[src/rtl/edp_pkg.sv]
// edp_pkg: shared definitions for the EBOX datapath (EDP) multiply-step
// sequencer.
//   - AD function codes, ADA/ADB source selects, AR/MQ source selects
//   - the sequencer state enum and the packed control word
// Optional feature macro: EDP_MPY_SIGNED_EN adds the FIXUP state, which
// applies the signed-multiplier correction.
package edp_pkg;

    // AD (adder) function codes.
    localparam logic [5:0] AD_A         = 6'h03;
    localparam logic [5:0] AD_A_PLUS_B  = 6'h06;
    localparam logic [5:0] AD_A_MINUS_B = 6'h09;

    // Adder A/B input sources.
    localparam logic [2:0] ADA_NONE = 3'd0;
    localparam logic [2:0] ADA_AR   = 3'd1;
    localparam logic [1:0] ADB_NONE = 2'd0;
    localparam logic [1:0] ADB_BR   = 2'd1;

    // AR half-word sources. SEL_AD_SHR loads AD[-1:34], i.e. the adder
    // result shifted right one place with the carry entering at the top.
    localparam logic [2:0] SEL_HOLD   = 3'd0;
    localparam logic [2:0] SEL_AD     = 3'd1;
    localparam logic [2:0] SEL_AD_SHR = 3'd2;

    // MQ sources. MQ_SHR loads {AD[35], MQ[0:34]}.
    localparam logic [1:0] MQ_HOLD = 2'd0;
    localparam logic [1:0] MQ_SHR  = 2'd1;

`ifdef EDP_MPY_SIGNED_EN
    typedef enum logic [2:0] {
        ST_IDLE, ST_SETUP, ST_STEP, ST_FIXUP, ST_DONE
    } mpy_state_e;
`else
    typedef enum logic [2:0] {
        ST_IDLE, ST_SETUP, ST_STEP, ST_DONE
    } mpy_state_e;
`endif

    // Everything the sequencer drives, decoded from one state.
    typedef struct packed {
        logic [5:0] ad_func;
        logic [2:0] ada_sel;
        logic [1:0] adb_sel;
        logic [2:0] arl_sel;
        logic [2:0] arr_sel;
        logic       ar_load;
        logic       ar_clr;
        logic [1:0] mq_sel;
        logic       ctl_override;
        logic       busy;
        logic       done;
    } ctl_word_t;

endpackage

[src/rtl/edp_mpy_seq_if.sv]
// edp_mpy_seq_if: request/status bundle of the multiply sequencer.
//   start  : one-cycle request, sampled only while the sequencer is idle
//   steps  : multiplier bit count presented with start (0..63, clamped)
//   abort  : kills an operation in progress and returns it to idle
//   busy   : high from the cycle after an accepted start through done
//   done   : one-cycle completion pulse (never issued for an aborted op)
// Handshake: there is no ready line. A start is accepted only when busy is
// low and abort is low in the same cycle; a start at any other time is
// dropped, not queued. Completion is the single-cycle done pulse.
interface edp_mpy_seq_if;
    logic       start;
    logic [5:0] steps;
    logic       abort;
    logic       busy;
    logic       done;

    modport master (output start, output steps, output abort,
                    input  busy,  input  done);
    modport slave  (input  start, input  steps, input  abort,
                    output busy,  output done);
endinterface

[src/rtl/edp_mpy_decode.sv]
// edp_mpy_decode: combinational map from {state, MQ LSB} to the EDP
// control word. Only the STEP add/no-add choice looks at the MQ bit; every
// other field depends on the state alone.
//   state  : current sequencer state
//   mq_lsb : EDP_MQ[35], the multiplier bit being processed this cycle
//   ctl    : decoded control word
// Optional feature macro: EDP_MPY_SIGNED_EN (FIXUP decode).
module edp_mpy_decode
    import edp_pkg::*;
(
    input  mpy_state_e state,
    input  logic       mq_lsb,
    output ctl_word_t  ctl
);

    always_comb begin
        ctl = '0;
        case (state)
            ST_SETUP: begin
                ctl.ar_clr       = 1'b1;
                ctl.ctl_override = 1'b1;
                ctl.busy         = 1'b1;
            end
            ST_STEP: begin
                ctl.ada_sel      = ADA_AR;
                ctl.adb_sel      = ADB_BR;
                ctl.ad_func      = mq_lsb ? AD_A_PLUS_B : AD_A;
                ctl.arl_sel      = SEL_AD_SHR;
                ctl.arr_sel      = SEL_AD_SHR;
                ctl.mq_sel       = MQ_SHR;
                ctl.ar_load      = 1'b1;
                ctl.ctl_override = 1'b1;
                ctl.busy         = 1'b1;
            end
`ifdef EDP_MPY_SIGNED_EN
            ST_FIXUP: begin
                // AR <- AR - BR corrects for the multiplier's sign weight.
                ctl.ada_sel      = ADA_AR;
                ctl.adb_sel      = ADB_BR;
                ctl.ad_func      = AD_A_MINUS_B;
                ctl.arl_sel      = SEL_AD;
                ctl.arr_sel      = SEL_AD;
                ctl.mq_sel       = MQ_HOLD;
                ctl.ar_load      = 1'b1;
                ctl.ctl_override = 1'b1;
                ctl.busy         = 1'b1;
            end
`endif
            ST_DONE: begin
                ctl.busy = 1'b1;
                ctl.done = 1'b1;
            end
            default: ;
        endcase
    end

endmodule

[src/rtl/edp_mpy_seq.sv]
// edp_mpy_seq: shift-and-add multiply sequencer for the EBOX datapath.
// Multiplies BR by MQ one multiplier bit per cycle, leaving the 72-bit
// product in AR (high) and MQ (low). While it owns the datapath
// (ctlOverride) its control word replaces the CRAM-derived controls.
//   eboxClk, eboxReset : clock, synchronous active-high reset
//   req                : start/steps/abort in, busy/done out
//   EDP_MQ             : MQ register [0:35]; bit 35 = add/no-add, bit 0 = sign
//   adFunc..mqSel      : EDP control word
//   ctlOverride        : sequencer owns the EDP controls
//   dbg_state          : current FSM state
// Optional feature macro: EDP_MPY_SIGNED_EN (signed-multiplier FIXUP).
module edp_mpy_seq
    import edp_pkg::*;
#(
    parameter int MAX_STEPS = 36
) (
    input  logic                eboxClk,
    input  logic                eboxReset,
    edp_mpy_seq_if.slave        req,
    input  logic [0:35]         EDP_MQ,
    output logic [5:0]          adFunc,
    output logic [2:0]          adaSel,
    output logic [1:0]          adbSel,
    output logic [2:0]          arlSel,
    output logic [2:0]          arrSel,
    output logic                arLoad,
    output logic                arClr,
    output logic [1:0]          mqSel,
    output logic                ctlOverride,
    output mpy_state_e          dbg_state
);

    localparam logic [5:0] MAX_STEPS6 = 6'(MAX_STEPS);

    mpy_state_e state, state_n, fin_state;
    logic [5:0] cnt;
    logic [5:0] steps_clamped;
    logic       start_take;
    ctl_word_t  ctl;

    // Only the sign bit and the LSB of MQ matter to the sequencer.
    logic unused_mq;
    assign unused_mq = ^EDP_MQ[0:34];

    assign steps_clamped = (req.steps > MAX_STEPS6) ? MAX_STEPS6 : req.steps;
    assign start_take    = (state == ST_IDLE) && req.start && !req.abort;

`ifdef EDP_MPY_SIGNED_EN
    logic mq_sign;
    always_comb fin_state = mq_sign ? ST_FIXUP : ST_DONE;
`else
    always_comb fin_state = ST_DONE;
`endif

    always_comb begin
        state_n = state;
        case (state)
            ST_IDLE:  if (req.start) state_n = ST_SETUP;
            ST_SETUP: state_n = (cnt != 6'd0) ? ST_STEP : fin_state;
            ST_STEP:  state_n = (cnt > 6'd1) ? ST_STEP : fin_state;
`ifdef EDP_MPY_SIGNED_EN
            ST_FIXUP: state_n = ST_DONE;
`endif
            ST_DONE:  state_n = ST_IDLE;
            default:  state_n = ST_IDLE;
        endcase
        if (req.abort) state_n = ST_IDLE;
    end

    // Count and sign are captured on the edge that accepts start, so they
    // are already valid while SETUP decides between STEP and the tail.
    always_ff @(posedge eboxClk) begin
        if (eboxReset) begin
            state <= ST_IDLE;
            cnt   <= 6'd0;
        end else begin
            state <= state_n;
            if (start_take)
                cnt <= steps_clamped;
            else if (state == ST_STEP && !req.abort)
                cnt <= cnt - 6'd1;
        end
    end

`ifdef EDP_MPY_SIGNED_EN
    always_ff @(posedge eboxClk) begin
        if (eboxReset)
            mq_sign <= 1'b0;
        else if (start_take)
            mq_sign <= EDP_MQ[0];
    end
`endif

    edp_mpy_decode u_decode (
        .state  (state),
        .mq_lsb (EDP_MQ[35]),
        .ctl    (ctl)
    );

    assign adFunc      = ctl.ad_func;
    assign adaSel      = ctl.ada_sel;
    assign adbSel      = ctl.adb_sel;
    assign arlSel      = ctl.arl_sel;
    assign arrSel      = ctl.arr_sel;
    assign arLoad      = ctl.ar_load;
    assign arClr       = ctl.ar_clr;
    assign mqSel       = ctl.mq_sel;
    assign ctlOverride = ctl.ctl_override;
    assign req.busy    = ctl.busy;
    assign req.done    = ctl.done;
    assign dbg_state   = state;

endmodule

[src/flat_wrapper.sv]
// flat-port wrapper written by rule: the top's interface ports become plain ports
module edp_mpy_seq_flat import edp_pkg::*;
#(
    parameter int MAX_STEPS = 36
)
  (eboxClk, eboxReset, EDP_MQ, adFunc, adaSel, adbSel, arlSel, arrSel, arLoad, arClr, mqSel, ctlOverride, dbg_state, req_start, req_steps, req_abort, req_busy, req_done);
  edp_mpy_seq_if req_i ();
  input  logic eboxClk;
  input  logic eboxReset;
  input  logic [0:35] EDP_MQ;
  output logic [5:0] adFunc;
  output logic [2:0] adaSel;
  output logic [1:0] adbSel;
  output logic [2:0] arlSel;
  output logic [2:0] arrSel;
  output logic arLoad;
  output logic arClr;
  output logic [1:0] mqSel;
  output logic ctlOverride;
  output mpy_state_e dbg_state;
  input wire logic [$bits(req_i.start)-1:0] req_start;
  input wire logic [$bits(req_i.steps)-1:0] req_steps;
  input wire logic [$bits(req_i.abort)-1:0] req_abort;
  output wire logic [$bits(req_i.busy)-1:0] req_busy;
  output wire logic [$bits(req_i.done)-1:0] req_done;
  assign req_i.start = req_start;
  assign req_i.steps = req_steps;
  assign req_i.abort = req_abort;
  assign req_busy = req_i.busy;
  assign req_done = req_i.done;
  edp_mpy_seq #(.MAX_STEPS(MAX_STEPS)) u_core (.eboxClk(eboxClk), .eboxReset(eboxReset), .req(req_i), .EDP_MQ(EDP_MQ), .adFunc(adFunc), .adaSel(adaSel), .adbSel(adbSel), .arlSel(arlSel), .arrSel(arrSel), .arLoad(arLoad), .arClr(arClr), .mqSel(mqSel), .ctlOverride(ctlOverride), .dbg_state(dbg_state));
endmodule
[config.mk]
export PLATFORM = ihp-sg13g2
export DESIGN_NAME = edp_mpy_seq_flat
export DESIGN_NICKNAME = d
export VERILOG_FILES = /design/src/rtl/edp_pkg.sv /design/src/rtl/edp_mpy_seq_if.sv /design/src/rtl/edp_mpy_decode.sv /design/src/rtl/edp_mpy_seq.sv /design/src/flat_wrapper.sv
export SDC_FILE = /design/constraint.sdc
export NUM_CORES = 1
export LEC_CHECK = 0
export BUFFER_PORTS_ARGS = -buffer_cell sg13g2_buf_4
export CAP_MARGIN = 5
export CORE_AREA = 20 20 83 86
export CTS_BUF_LIST = sg13g2_buf_16
export CTS_CLUSTER_SIZE = 4
export DETAILED_ROUTE_END_ITERATION = 10
export DIE_AREA = 0 0 103 106
export PLACE_DENSITY_LB_ADDON = 0.05
export SKIP_CTS_REPAIR_TIMING = 1
export SLEW_MARGIN = 5
export SYNTH_ARGS = -nofsm -noshare
export SYNTH_HDL_FRONTEND = slang
export SYNTH_SLANG_ARGS = --single-unit
[constraint.sdc]
create_clock -name eboxClk -period 1.25 [get_ports eboxClk]
set_clock_uncertainty 0.2 [all_clocks]
set_input_delay 0.125 -clock eboxClk [delete_from_list [all_inputs] [get_ports eboxClk]]
set_output_delay 0.125 -clock eboxClk [all_outputs]
set_load 0.05 [all_outputs]
==> results of run 1 <==
per-stage QoR:
step	utilization	setup slack (ns)	std cells
2_1_floorplan	-	-0.000534	111
3_3_place_gp	0.413	0.129	121
3_5_place_dp	0.413	0.113	121
4_1_cts	0.450	-0.0256	125
5_1_grt	0.457	0.0499	127
6_report	0.457	0.128	127
power groups by stage:
stage / clock [mW] / combinational (mW) / sequential (mW)
after detailed placement: 0 / 0.181 / 0.382
final: 0.447 / 0.184 / 0.381
after floorplan: 0 / 0.129 / 0.384
after CTS: 0.452 / 0.181 / 0.380
after global placement: 0 / 0.180 / 0.383
after global routing: 0.462 / 0.199 / 0.383
layout by cell type, fill, tap and decap left out, types with 2 or more instances in the layout:
master    netlist  final
buf_4           0     25
tielo           1     12
o21ai_1         8      8
inv_1           8      8
tiehi           1      8
a21oi_1         7      7
dfrbpq_1        8      6
nor2_1          5      5
or2_1           4      4
buf_1          18      4
nand2b_1        3      3
a22oi_1         3      3
nor3_1          3      3
buf_16          0      3
nand2b_2        2      2
nand2_1         2      2
and2_1          3      2
nor2_2          2      2
a21o_1          2      2
or4_1           2      2
nor2b_1         2      2
a221oi_1        2      2
dfrbpq_2        0      2
sequential cells by signal (all words and copies together) (netlist names):
name / cells
u_core.dbg_state: 2
u_core.cnt: 6
layer usage:
metal	wire length, µm	part of all wire	global-route usage
Metal5	0	0	0
Metal4	21	0.0077	0
Metal3	1420	0.52	0.0612
Metal2	1310	0.48	0.0901
cells by family after synthesis:
family | count (synthesis) | synth area share
multiplexers | 1 | 0.0155
AO/OA/AOI/OAI | 22 | 0.191
other | 2 | 0.0124
flip-flops | 8 | 0.335
AND/OR/NAND/NOR | 33 | 0.284
XOR/XNOR | 1 | 0.0124
buffers and inverters | 26 | 0.149
worst paths after layout:
kind / start / slack [ns] / endpoint
worst max-delay path: u_core.dbg_state[0] / 0.13 / adFunc[2]
worst min-delay path: req_steps[1] / -0.0009 / u_core.cnt[1]
worst max register to register: u_core.dbg_state[0] / 0.15 / u_core.cnt[4]
worst min register to register: u_core.cnt[3] / 0.11 / u_core.cnt[3]
worst max-delay path: cells and delay by family, from the launching register on:
kind	cells	cell delay, ns
buffers and inverters	2	0.21
and+or+nand+nor	2	0.26
DFF	1	0.21
layout make-up:
class / count / area [µm²] / share of cell area
clock buffer: 3 / 136 / 0.0789
clock inverter: 1 / 5.44 / 0.00315
inverter: 8 / 45.4 / 0.0263
multi-input combinational: 57 / 590 / 0.342
sequential: 8 / 396 / 0.229
tie: 20 / 145 / 0.0841
timing repair buffer: 30 / 408 / 0.237
==> impl_metrics.tcl, run 1 <==
set metrics [dict create \
    outcome "finished, violations left" \
    violations "negative hold slack" \
    hold-worst-slack_ns -0.000929 \
    die_w_um 103 \
    htreeDepth 1 \
    cts_sinks 8 \
    startpoint_type "flip-flop" \
    grt_pass1_vias 659 \
    nWellTaps 0 \
    synth.avg_cell_area_um2 12.6 \
    io_buffers 25 \
    p_seq_frac 0.376 \
    ant_nets 0 \
    slew_headroom 0.934 \
    fmax_mhz 891 \
    finalInstanceArea_um2 1730 \
    first_pass_iters 4 \
    p_sw_frac 0.222 \
    power_density_nw_per_um2 586 \
    cts_tree "built" \
    placementRows 16 \
    crit_chain "nand2b_2, inv_2, and2_2, buf_4" \
    cp-end-kind "output port" \
    dieArea_um2 10900 \
    vias 635 \
    syn_to_final_growth_pct 47.7 \
    maxSlewViolCount 0 \
    clock_latency_ns 0.12 \
    start_util 0.310 \
    via_per_inst 5.00 \
    crit_required_ns 0.93 \
    synth-seq-cells 8 \
    rsz0062_at_grt "no" \
    hold_violations 1 \
    fillers 224 \
    fin_setup_tns_ns 0 \
    grt_pass1_wl_um 4310 \
    drtIter0Drc 17 \
    yosysTopAreaCell "dfrbpq_1" \
    period_minus_slack_ns 1.12 \
    p_total_mw 1.01 \
    dp_hpwl_um 2330 \
    synthTopCellsByCount "buf_1, dfrbpq_1, inv_1, o21ai_1, a21oi_1" \
    p_comb_frac 0.182 \
    io_pins 73 \
    yosysUniqueCellTypes 27 \
    overflow 0 \
    p_switching_uw 225 \
    drc 0 \
    tightest_slew_ns 0.166 \
    clk_path_buf_depth 2 \
    drv_cap 0 \
    core_um2 3770 \
    syn_area_um2 1170 \
    synth_top_area_frac 0.335 \
    synthTopCellsByArea "dfrbpq_1, buf_1, o21ai_1" \
    drv_fanout 0 \
    yosysSeqAreaShare 0.335 \
    peakVddDrop_v 0.00146 \
    leakagePower_nw 142 \
    synthFlopType "dfrbpq_1" \
    grt_usage 0.0368 \
    synthCells 93 \
    grt_max_degree 9 \
    drive_above_1_share 0.307 \
    cts_made_buffers 3 \
    diodes 0 \
    p_int_uw 787 \
    clkTransAtPathRegs_ns 0.02 \
    worstHoldPathCells 3 \
    wirelength_um 2740 \
    critPathKind "flip-flop to output port" \
    setup_violations 0 \
    post_dp_cell_area_um2 1560 \
    cpPeakStageDelay_ns 0.21 \
    period_share 0.898 \
    die_h_um 106 \
    yosysMostFrequentCell "buf_1" \
    reg2regPathDepth 5 \
    worst-path-max-fanout 8 \
    arrival_ns 0.80 \
    cp_slowest_cell "dfrbpq_2" \
    cts_root_buffer "buf_16" \
    yosysWarnings 1 \
    fin_nets 174 \
    gp_congestion 0.538 \
    min_path_type "input pin to flip-flop" \
    antenna_found_initial 0 \
    p_clk_frac 0.442 \
    post_drt_wl_per_cell_um 21.6 \
]
No activity file was read; power rests on OpenSTA's default activity.
==> run 2, diff against run 1 <==
--- a/config.mk
+++ b/config.mk
@@ -12,6 +12,7 @@
 export CTS_CLUSTER_SIZE = 4
 export DETAILED_ROUTE_END_ITERATION = 10
 export DIE_AREA = 0 0 103 106
+export MAX_ROUTING_LAYER = Metal4
 export PLACE_DENSITY_LB_ADDON = 0.05
 export SKIP_CTS_REPAIR_TIMING = 1
 export SLEW_MARGIN = 5
==> impl_metrics.tcl, run 2 (synthesized netlist as in run 1, its figures left out) <==
set metrics [dict create \
    diodes 0 \
    grt_usage 0.0517 \
    vias 635 \
    cts_made_buffers 3 \
    cts_root_buffer "buf_16" \
    reg2regPathDepth 5 \
    drv_fanout 0 \
    fin_setup_tns_ns 0 \
    clkTransAtPathRegs_ns 0.02 \
    cts_tree "built" \
    hold_end "u_core.cnt[1]" \
    slew_headroom 0.934 \
    min_path_type "input pin to flip-flop" \
    io_pins 73 \
    drive_above_1_share 0.307 \
    die_w_um 103 \
    grt_pass1_wl_um 4310 \
    antenna_found_initial 0 \
    multiInputGateArea_um2 590 \
    period_share 0.897 \
    ant_nets 0 \
    htreeDepth 1 \
    io_buffers 25 \
    final_common_cell "buf_4" \
    cts_sinks 8 \
    tightest_slew_ns 0.166 \
    wirelength_um 2750 \
    post-route-util 0.457 \
    start_util 0.310 \
    syn_to_final_growth_pct 47.7 \
    drc 0 \
    setup_violations 0 \
    fin_nets 174 \
    power_density_nw_per_um2 585 \
    arrival_ns 0.80 \
    regArea_um2 396 \
    outcome "completed" \
    worstHoldPathCells 3 \
    maxSlewViolCount 0 \
    grt_pass1_vias 663 \
    dp_hpwl_um 2330 \
    overflow 0 \
    hold-worst-slack_ns 0.00114 \
    die_h_um 106 \
    fmax_mhz 892 \
    startpoint_type "flip-flop" \
    first_pass_iters 4 \
    post_drt_wl_per_cell_um 21.7 \
    fillers 224 \
    cp_slowest_cell "dfrbpq_2" \
    grt_max_degree 9 \
    gp_congestion 0.669 \
    clk_path_buf_depth 2 \
    cpPeakStageDelay_ns 0.21 \
    r2r_slack_ns 0.15 \
    drtIter0Drc 21 \
    reg2reg_from "u_core.dbg_state[0]" \
    r2r-end "u_core.cnt[4]" \
    peakVddDrop_v 0.00145 \
    regMostFlops "u_core.cnt" \
    p_total_mw 1.01 \
    cp-end-kind "output port" \
    period_minus_slack_ns 1.12 \
    drv_cap 0 \
    clock_latency_ns 0.12 \
    rsz0062_at_grt "no" \
    leakagePower_nw 142 \
    critPathKind "flip-flop to output port" \
    path_buf_inv 2 \
    hp-start "req_steps[1]" \
    cp_top_family "simple AND/OR/NAND/NOR gates" \
    mostFrequentLayoutCells "buf_4, tielo, o21ai_1, inv_1, tiehi" \
    crit_chain "nand2b_2, inv_2, and2_2, buf_4" \
    placementRows 16 \
    via_per_inst 5.00 \
    dieArea_um2 10900 \
    crit_required_ns 0.93 \
    worst-path-max-fanout 8 \
    largest_register_ffs 6 \
    nWellTaps 0 \
    critical_path_depth 4 \
    hold_violations 0 \
    core_um2 3770 \
]
==> run 2: cell counts in the layout (fill, tap and decap cells not counted) <==
No cell type changed its count.
==> run 2: worst max path at each step <==
stage | slack [ns] | from | to
floorplan | -0.0005 | u_core.dbg_state[0] | adFunc[1]
global placement | 0.13 | u_core.dbg_state[0] | adFunc[2]
detailed placement | 0.11 | u_core.dbg_state[0] | adFunc[2]
CTS | -0.03 | u_core.dbg_state[0] | adFunc[2]
global route | 0.05 | u_core.dbg_state[0] | u_core.cnt[0]
finish | 0.13 | u_core.dbg_state[0] | adFunc[2]
==> run 2: worst reg2reg max path, stage by stage, from the launching register on <==
cell and delay (ns):
dfrbpq_2 0.21, nand2b_2 0.14, buf_1 0.14, nor3_2 0.11
xnor2_1 0.11, a21oi_1 0.07
==> run 2: metal layers <==
layer   wire length (µm)  track usage  vias up
Metal1                 -            -      352
Metal2              1320       0.0901      277
Metal3              1410       0.0612        6
Metal4                21            0        0
Metal5                 0            -        -
==> run 2: power by group <==
group	total (mW)	internal [mW]	switching [mW]
clock	0.445	0.351	0.0943
combinational	0.184	0.0660	0.118
sequential	0.381	0.370	0.0107
==> run 2: cell type report <==
class / count / share of cell area
Multi-Input combinational cell: 57 / 0.342
Timing Repair Buffer: 30 / 0.237
Sequential cell: 8 / 0.229
Tie cell: 20 / 0.0841
Clock buffer: 3 / 0.0789
Inverter: 8 / 0.0263
Clock inverter: 1 / 0.00315
==> run 2: through the flow <==
step	cells	setup slack, ns	area, µm²
2_1_floorplan	111	-0.000534	1300
3_3_place_gp	121	0.129	1560
3_5_place_dp	121	0.113	1560
4_1_cts	125	-0.0256	1700
5_1_grt	127	0.0499	1730
6_report	127	0.128	1730
